===== config.mk =====
export PLATFORM = ihp-sg13g2
export DESIGN_NAME = fetch_dec_queue_flat
export DESIGN_NICKNAME = d
export VERILOG_FILES = /design/src/rtl/fetch_dec_queue_if.sv /design/src/rtl/fetch_dec_queue.sv /design/src/flat_wrapper.sv
export SDC_FILE = /design/constraint.sdc
export NUM_CORES = 1
export LEC_CHECK = 0
export ABC_CLOCK_PERIOD_IN_PS = 2900
export BUFFER_PORTS_ARGS = -buffer_cell sg13g2_buf_1
export CAP_MARGIN = 40
export CORE_ASPECT_RATIO = 0.9
export CORE_MARGIN = 22
export CORE_UTILIZATION = 45
export CTS_BUF_LIST = sg13g2_buf_16
export DETAILED_ROUTE_END_ITERATION = 10
export RECOVER_POWER = 50
export SLEW_MARGIN = 0
export SYNTH_ARGS = -nofsm -noshare
export SYNTH_HDL_FRONTEND = slang
export SYNTH_SLANG_ARGS = --single-unit

===== constraint.sdc =====
create_clock -name clk -period 2.9 [get_ports clk]
set_clock_uncertainty 0.05 [all_clocks]
set_input_delay 0.29 -clock clk [delete_from_list [all_inputs] [get_ports clk]]
set_output_delay 0.29 -clock clk [all_outputs]
set_load 0.03 [all_outputs]

===== src/rtl/fetch_dec_queue_if.sv =====
// Fetch-to-decode bundle bus: four 16-bit slots per bundle plus flush, stall and error status.
// master = fetch/decode/ROB side, slave = the queue.
interface fetch_dec_queue_if;
    logic        has_mispredict;
    logic [3:0]  valid_from_fetch;
    logic [63:0] pc_from_fetch;
    logic [63:0] inst_from_fetch;
    logic [63:0] recv_pc_from_fetch;
    logic [3:0]  pred_from_fetch;
    logic        dec_rdy;
    logic [3:0]  valid_to_dec;
    logic [63:0] pc_to_dec;
    logic [63:0] inst_to_dec;
    logic [63:0] recv_pc_to_dec;
    logic [3:0]  pred_result_to_dec;
    logic        stall_fetch;
    logic        overflow_err;

    modport master (
        output has_mispredict, valid_from_fetch, pc_from_fetch, inst_from_fetch,
               recv_pc_from_fetch, pred_from_fetch, dec_rdy,
        input  valid_to_dec, pc_to_dec, inst_to_dec, recv_pc_to_dec,
               pred_result_to_dec, stall_fetch, overflow_err
    );

    modport slave (
        input  has_mispredict, valid_from_fetch, pc_from_fetch, inst_from_fetch,
               recv_pc_from_fetch, pred_from_fetch, dec_rdy,
        output valid_to_dec, pc_to_dec, inst_to_dec, recv_pc_to_dec,
               pred_result_to_dec, stall_fetch, overflow_err
    );
endinterface


===== src/rtl/fetch_dec_queue.sv =====
// Bundle-granular fetch->decode queue with mispredict flush; optional FDQ_BYPASS_EN empty-queue bypass.
// Latency: head is fall-through, 1 cycle push-to-visible (0 cycles with FDQ_BYPASS_EN when empty).
// Backpressure: stall_fetch from registered count at DEPTH-AFULL_MARGIN; pushes while full are dropped and flagged.
module fetch_dec_queue #(
    parameter int DEPTH        = 8,
    parameter int AFULL_MARGIN = 2
) (
    input  logic               clk,
    input  logic               rst_n,
    fetch_dec_queue_if.slave   q_if
);
    localparam int AW = $clog2(DEPTH);
    localparam logic [AW:0] FULL_LVL  = (AW+1)'(DEPTH);
    localparam logic [AW:0] AFULL_LVL = (AW+1)'(DEPTH - AFULL_MARGIN);

    typedef struct packed {
        logic [3:0]  vld;
        logic [63:0] pc;
        logic [63:0] inst;
        logic [63:0] recv_pc;
        logic [3:0]  pred;
    } bundle_t;

    bundle_t        mem [DEPTH];
    logic [AW-1:0]  head;
    logic [AW-1:0]  tail;
    logic [AW:0]    count;
    logic           overflow_q;

    bundle_t        in_b;
    bundle_t        out_b;
    logic           flush;
    logic           push_req;
    logic           pop;
    logic           byp_take;
    logic           push_ok;
    logic           push_drop;

    assign in_b = '{vld: q_if.valid_from_fetch, pc: q_if.pc_from_fetch,
                    inst: q_if.inst_from_fetch, recv_pc: q_if.recv_pc_from_fetch,
                    pred: q_if.pred_from_fetch};

    assign flush    = q_if.has_mispredict;
    assign push_req = |q_if.valid_from_fetch;
    assign pop      = q_if.dec_rdy && (count != '0) && !flush;

`ifdef FDQ_BYPASS_EN
    // Empty queue: decode takes the incoming bundle directly, nothing is written.
    assign byp_take = (count == '0) && !flush && push_req && q_if.dec_rdy;
`else
    assign byp_take = 1'b0;
`endif

    assign push_ok   = push_req && !flush && !byp_take && ((count < FULL_LVL) || pop);
    assign push_drop = push_req && !flush && (count == FULL_LVL) && !pop;

    always_ff @(posedge clk or negedge rst_n) begin
        if (!rst_n) begin
            head       <= '0;
            tail       <= '0;
            count      <= '0;
            overflow_q <= 1'b0;
        end else begin
            if (push_drop)
                overflow_q <= 1'b1;
            if (flush) begin
                head  <= '0;
                tail  <= '0;
                count <= '0;
            end else begin
                if (pop)
                    head <= head + AW'(1);
                if (push_ok)
                    tail <= tail + AW'(1);
                if (push_ok && !pop)
                    count <= count + (AW+1)'(1);
                else if (pop && !push_ok)
                    count <= count - (AW+1)'(1);
            end
        end
    end

    // Payload storage carries no reset; outputs are masked while empty.
    always_ff @(posedge clk) begin
        if (push_ok)
            mem[tail] <= in_b;
    end

    always_comb begin
        out_b = '0;
        if (!flush) begin
            if (count != '0)
                out_b = mem[head];
`ifdef FDQ_BYPASS_EN
            else if (push_req)
                out_b = in_b;
`endif
        end
    end

    assign q_if.valid_to_dec       = out_b.vld;
    assign q_if.pc_to_dec          = out_b.pc;
    assign q_if.inst_to_dec        = out_b.inst;
    assign q_if.recv_pc_to_dec     = out_b.recv_pc;
    assign q_if.pred_result_to_dec = out_b.pred;
    assign q_if.stall_fetch        = (count >= AFULL_LVL);
    assign q_if.overflow_err       = overflow_q;
endmodule

===== src/flat_wrapper.sv =====
// flat-port wrapper written by rule: the top's interface ports become plain ports
module fetch_dec_queue_flat 
#(
    parameter int DEPTH        = 8,
    parameter int AFULL_MARGIN = 2
)
  (clk, rst_n, q_if_has_mispredict, q_if_valid_from_fetch, q_if_pc_from_fetch, q_if_inst_from_fetch, q_if_recv_pc_from_fetch, q_if_pred_from_fetch, q_if_dec_rdy, q_if_valid_to_dec, q_if_pc_to_dec, q_if_inst_to_dec, q_if_recv_pc_to_dec, q_if_pred_result_to_dec, q_if_stall_fetch, q_if_overflow_err);
  fetch_dec_queue_if q_if_i ();
  input  logic clk;
  input  logic rst_n;
  input wire logic [$bits(q_if_i.has_mispredict)-1:0] q_if_has_mispredict;
  input wire logic [$bits(q_if_i.valid_from_fetch)-1:0] q_if_valid_from_fetch;
  input wire logic [$bits(q_if_i.pc_from_fetch)-1:0] q_if_pc_from_fetch;
  input wire logic [$bits(q_if_i.inst_from_fetch)-1:0] q_if_inst_from_fetch;
  input wire logic [$bits(q_if_i.recv_pc_from_fetch)-1:0] q_if_recv_pc_from_fetch;
  input wire logic [$bits(q_if_i.pred_from_fetch)-1:0] q_if_pred_from_fetch;
  input wire logic [$bits(q_if_i.dec_rdy)-1:0] q_if_dec_rdy;
  output wire logic [$bits(q_if_i.valid_to_dec)-1:0] q_if_valid_to_dec;
  output wire logic [$bits(q_if_i.pc_to_dec)-1:0] q_if_pc_to_dec;
  output wire logic [$bits(q_if_i.inst_to_dec)-1:0] q_if_inst_to_dec;
  output wire logic [$bits(q_if_i.recv_pc_to_dec)-1:0] q_if_recv_pc_to_dec;
  output wire logic [$bits(q_if_i.pred_result_to_dec)-1:0] q_if_pred_result_to_dec;
  output wire logic [$bits(q_if_i.stall_fetch)-1:0] q_if_stall_fetch;
  output wire logic [$bits(q_if_i.overflow_err)-1:0] q_if_overflow_err;
  assign q_if_i.has_mispredict = q_if_has_mispredict;
  assign q_if_i.valid_from_fetch = q_if_valid_from_fetch;
  assign q_if_i.pc_from_fetch = q_if_pc_from_fetch;
  assign q_if_i.inst_from_fetch = q_if_inst_from_fetch;
  assign q_if_i.recv_pc_from_fetch = q_if_recv_pc_from_fetch;
  assign q_if_i.pred_from_fetch = q_if_pred_from_fetch;
  assign q_if_i.dec_rdy = q_if_dec_rdy;
  assign q_if_valid_to_dec = q_if_i.valid_to_dec;
  assign q_if_pc_to_dec = q_if_i.pc_to_dec;
  assign q_if_inst_to_dec = q_if_i.inst_to_dec;
  assign q_if_recv_pc_to_dec = q_if_i.recv_pc_to_dec;
  assign q_if_pred_result_to_dec = q_if_i.pred_result_to_dec;
  assign q_if_stall_fetch = q_if_i.stall_fetch;
  assign q_if_overflow_err = q_if_i.overflow_err;
  fetch_dec_queue #(.DEPTH(DEPTH), .AFULL_MARGIN(AFULL_MARGIN)) u_core (.clk(clk), .rst_n(rst_n), .q_if(q_if_i));
endmodule

# Word level (Yosys, flattened, before mapping)
# Memories as Yosys holds them, arrays and structs flattened.
# Cells that the tools add are included.
dict set report totals {
  out_inout_bits 202
  regBits 11
  n_memories 1
  input_bits 204
  ram_bits 1600
}
# name words word_bits read_ports rd_ports_with_merged_regs write_ports line
set mem_list {}
lappend mem_list {u_core.mem 8 200 1 0 1 fetch_dec_queue.sv:24} ;# bundle_t mem [DEPTH];
dict set report classes {
  eq_ne 1
  mux 11
  addsub 4
  n_lt_le_gt_ge 2
  reduce_logical 17
}
# operator count
set op_table {}
lappend op_table {{$mux 200} 2}
lappend op_table {{$mux 3} 4}
lappend op_table {{$mux 4} 3}
lappend op_table {{$logic_and 1x1->1} 8}
lappend op_table {{$add 3x1->3 const B} 2}
lappend op_table {{$add 4x1->4 const B} 1}
lappend op_table {{$eq 4x4->1 const B} 1}
lappend op_table {{$ge 4x3->1 const B} 1}
lappend op_table {{$lt 4x4->1 const B} 1}
lappend op_table {{$reduce_bool 2->1} 2}
lappend op_table {{$reduce_bool 4->1} 1}
lappend op_table {{$reduce_or 4->1} 1}
lappend op_table {{$sub 4x1->4 const B} 1}
lappend op_table {{$logic_not 1->1} 3}
lappend op_table {{$reduce_bool 3->1} 1}
lappend op_table {{$mux 1} 2}
lappend op_table {{$logic_or 1x1->1} 1}

# Logic depth before layout (Yosys ltp)
dict set report logic_depth {
  ltp_word 10
  ltp_mapped 10
  depth_no_buf 4
}

# Least setup slack after synthesis
# Ideal clock, no wire load.
dict set report synth_path {
  kind {input to register}
  from {in q_if_has_mispredict}
  to {mem u_core.mem[5][129] (netlist name)}
  n_path_buf 6
  path_slack_ns 1.435
  t_arrival_ns 1.298
  required_ns 2.732
  setup_ns 0.118
  path_stages 10
  cell_sequence {buf_8 -> nand2b_2 -> a221oi_1 -> buf_2 -> nand4_1 -> buf_4 -> buf_16 -> buf_16 -> buf_16 -> mux2_1}
}
dict set report synth_via {
  elab_chain_cells 6
  word_cells_on_any_way 7
  cone_classes {2 x mux; 5 x reduce/logical}
}
# item line
set synth_rtl {}
lappend synth_rtl {{start: declaration} flat_wrapper.sv:11} ;# input wire logic [$bits(q_if_i.has_mispredict)-1:0] q_if_has_mispredict;
lappend synth_rtl {{$logic_not 1->1 (*)} {fetch_dec_queue.sv:45, fetch_dec_queue.sv:54}}
lappend synth_rtl {{$logic_and 1x1->1} fetch_dec_queue.sv:45} ;# assign pop = q_if.dec_rdy && (count != '0) && !flush;
lappend synth_rtl {{$logic_or 1x1->1} fetch_dec_queue.sv:54} ;# assign push_ok = push_req && !flush && !byp_take && ((count < FULL_LVL) || pop);
lappend synth_rtl {{$logic_and 1x1->1 (*)} fetch_dec_queue.sv:54}
lappend synth_rtl {{$mux 1 (*)} fetch_dec_queue.sv:85} ;# if (push_ok)
lappend synth_rtl {{$mux 1 (not written as such) (*)} fetch_dec_queue.sv:86} ;# mem[tail] <= in_b;
lappend synth_rtl {{end: declaration} fetch_dec_queue.sv:24}
# Mark *: on every way between the ends. The rest lies on a longest branch, timed or not.

# Worst setup path after layout
dict set report layout_path {
  from {reg u_core.head[1]}
  to {out q_if_valid_to_dec[2]}
}
dict set report layout_via {
  elab_chain_cells 3
}
# item line
set layout_rtl {}
lappend layout_rtl {{start: declaration} fetch_dec_queue.sv:25} ;# logic [AW-1:0] head;
lappend layout_rtl {{start signal: assignment} fetch_dec_queue.sv:72} ;# head <= head + AW'(1);
lappend layout_rtl {{$mem_v2 8x200} n/a}
lappend layout_rtl {{$mux 200} fetch_dec_queue.sv:92} ;# if (count != '0)
lappend layout_rtl {{$mux 200} fetch_dec_queue.sv:91} ;# if (!flush) begin
lappend layout_rtl {{end: declaration} flat_wrapper.sv:18} ;# output wire logic [$bits(q_if_i.valid_to_dec)-1:0] q_if_valid_to_dec;
# No other way between the ends.

==> qor.csv <==
stage,metric,value,unit
run_status,status,"finished, violations left",
run_status,violations,fanout limit,
cts,cts.clk_slew.worst_paths,20,ps
critical_path,critPathKind,flip-flop to primary output,
cells_and_area,fin_cells,7351,
synth,synthFlopType,dfrbpq_1,
critical_path,cp-end-kind,primary output,
place,dp.cells,6892,
synth,syn_inst,4867,
drt,ant_nets,0,
die,coreArea,300000,um^2
cts,cts-buffers-inserted,251,
cells_and_area,area_growth,20.7,%
power_and_ir_drop,p_leak,9.76,uW
critical_path,rr_worst_depth,8,
power_and_ir_drop,power_density,456,nW/um^2
critical_path,cp.arrival,2230,ps
timing,max-slew-margin-rel,0.491,
drt,vias_per_cell,5.75,
cells_and_area,finalInstanceArea,164000,um^2
cells_and_area,nFillCells,14800,
power_and_ir_drop,ir_worst_vdd,0.00754,V
timing,period_share,0.885,
critical_path,required,2560,ps
power_and_ir_drop,internal_power,60800,uW
cells_and_area,utilization,0.546,
cells_and_area,mostFrequentLayoutCells,"dfrbpq_1, mux2_1, tiehi, buf_1, mux4_1",
cts,clock_sink_count,1611,
critical_path,critical_path.max_stage_delay,330,ps
die,taps,0,
drt,wl,247000,um
power_and_ir_drop,sequentialPowerShare,0.573,
die,dieHeight,565,um
timing,rsz0062_at_grt,false,
timing,fin_crit,2570,ps
critical_path,slowest_stage,dfrbpq_1,
timing,drv_fanout,1,
timing,worst_pin_slew,1280,ps
synth,synth_area,136000,um^2
critical_path,startpoint_type,flip-flop,
synth,yosys_warnings,1,
grt,grt_pass1_vias,47900,
cells_and_area,drive_above_1_share,0.0499,
die,rows,137,
place,numPortBuffers,405,
synth,synthDistinctLibCells,32,
grt,grt_usage,0.0889,
drt,dr_wl_metal3,115000,um
critical_path,path_buf_inv,6,
hold_path,hold_path.class,input pin to flip-flop,
critical_path,worstPathMaxFanout,8,
timing,hold_viol,0,
critical_path,cpMostUsedCell,buf_1,
cts,post_cts.repair.setup_buffers,0,
cells_and_area,final_net_count,7546,
place,dpl.hpwl,187000,um
synth,yosysSeqAreaShare,0.582,
place,gp_congestion,0.502,
die,initial_core_util,0.453,
die,dieArea,352000,um^2
cts,cts_tree,done,
drt,drt_iter0_drc,1443,
drt,num_vias,42300,
cts,cts_root_buf,buf_16,
drt,wl_metal2,130000,um
grt,antenna_found_initial,3,
grt,grt_overflow,0,
job,maxCapViolations,0,
cts,h-tree-depth,5,
grt,grt_max_degree,17,
cts,cts_max_path_buffers,4,
critical_path,path_depth,9,
cells_and_area,diodes,0,
drt,drc,0,
synth,syn_avg_cell_area,27.9,um^2
synth,ys_ff_latch,1611,
power_and_ir_drop,comb_power_share,0.161,
die,die_w,623,um
power_and_ir_drop,switchingPower,13700,uW
timing,final-max-slew-violation-count,0,
drt,drt_pass1_iterations,5,
drt,dr_wl_metal4,1550,um
cells_and_area,final_common_cell,dfrbpq_1,
critical_path,cp_top_family,buffers and inverters,
grt,grt_pass1_wl,370000,um
timing,fmax,0.390,GHz
hold_path,holdPathStages,3,
critical_path,path_cells,buf_8 > buf_8 > buf_1 > buf_1 > buf_2 > mux4_1 > nand2_1 > a21oi_1 > buf_1,
power_and_ir_drop,swShare,0.184,
timing,setup_viol,0,
place,place_area,149000,um^2
power_and_ir_drop,power.share.clock,0.267,
drt,routedWlPerCell,33.6,um
die,io_pins,406,
cts,clock_latency,450,ps
-- metrics by stage --
step                power (uW)  hold WS, ps  TNS (ps)  setup WS (ps)
finish                   74500          174         0            334
global route             77100         68.2         0           7.62
CTS                      74900         61.6         0           59.9
detailed placement       54800          259      -402          -71.4
global placement         54500          258      -412          -54.2
floorplan                51700          249         0           1430
-- registers in the layout, indices dropped and copies added (netlist names) --
signal and cells:
u_core.count 4, u_core.mem 1600, u_core.head 3, u_core.q_if.overflow_err 1
u_core.tail 3
-- final timing paths --
check                                              start                        to  slack [ps]
worst max register to register           u_core.count[3]         u_core.mem[1][79]         440
max in group asynchronous                          rst_n            u_core.head[0]        1950
worst min register to register  u_core.q_if.overflow_err  u_core.q_if.overflow_err         260
worst max-delay path                      u_core.head[1]      q_if_valid_to_dec[2]         330
min in group asynchronous                          rst_n  u_core.q_if.overflow_err         540
worst min-delay path                 q_if_has_mispredict            u_core.tail[1]         170
-- power by group through the flow --
stage / sequential (uW) / combinational (uW) / clock [uW]
after detailed placement: 43000 / 11800 / 0
final: 42700 / 12000 / 19900
after global placement: 42800 / 11700 / 0
after global routing: 43300 / 13000 / 20800
after floorplan: 41900 / 9750 / 0
after CTS: 42800 / 12100 / 20000
-- cell usage after synthesis (5+ instances only) --
library cell / instances / share of area
nand2_1: 206 / 0.011
buf_1: 300 / 0.016
nor2_1: 12 / 0.00064
dfrbpq_1: 1611 / 0.58
nor4_1: 6 / 0.00048
mux2_1: 1601 / 0.21
buf_8: 70 / 0.012
buf_4: 83 / 0.0089
buf_16: 9 / 0.0030
a221oi_1: 5 / 0.00054
buf_2: 110 / 0.0074
a21oi_1: 204 / 0.014
mux4_1: 400 / 0.11
nand3_1: 6 / 0.00040
nand2b_1: 201 / 0.013
-- worst min-delay path, delay by kind of cell --
| family | cells | cell delay, ps |
|---|---|---|
| buf+inv | 2 | 280 |
| simple gates | 1 | 60 |
-- layer usage --
metal	share of wire	global-route usage	vias to the layer above
Metal1	-	-	22700
Metal2	0.53	0.206	19300
Metal3	0.47	0.154	250
Metal4	0.0063	0.000116	8
Metal5	0.00017	0	-
-- final cells by class --
cell class,instances,area [um^2],area share
Multi-Input combinational cell,2679,50200,0.307
Timing Repair Buffer,1195,11100,0.0676
Tie cell,1600,11600,0.0710
Clock buffer,262,11900,0.0726
Sequential cell,1611,78900,0.482
Inverter,4,21.8,0.000133
-- cell families after synthesis --
family                    after synthesis  synth area share
AOI/OAI and AO/OA                     216            0.0147
xor gates and xnor gates                6          0.000642
buffers and inverters                 576            0.0477
DFF                                  1611             0.582
muxes                                2001             0.327
other                                   1         0.0000535
and+or+nand+nor                       456            0.0280
-- timing repair --
| action | 4_1_cts | 5_1_grt |
|---|---|---|
| endpoints found under the hold margin | 1562 | 0 |
| hold buffers | 197 | 0 |
| resized for setup | 0 | 2 |
| endpoints found under the setup margin | 0 | 9 |
Power figures use the tool's default switching activity.
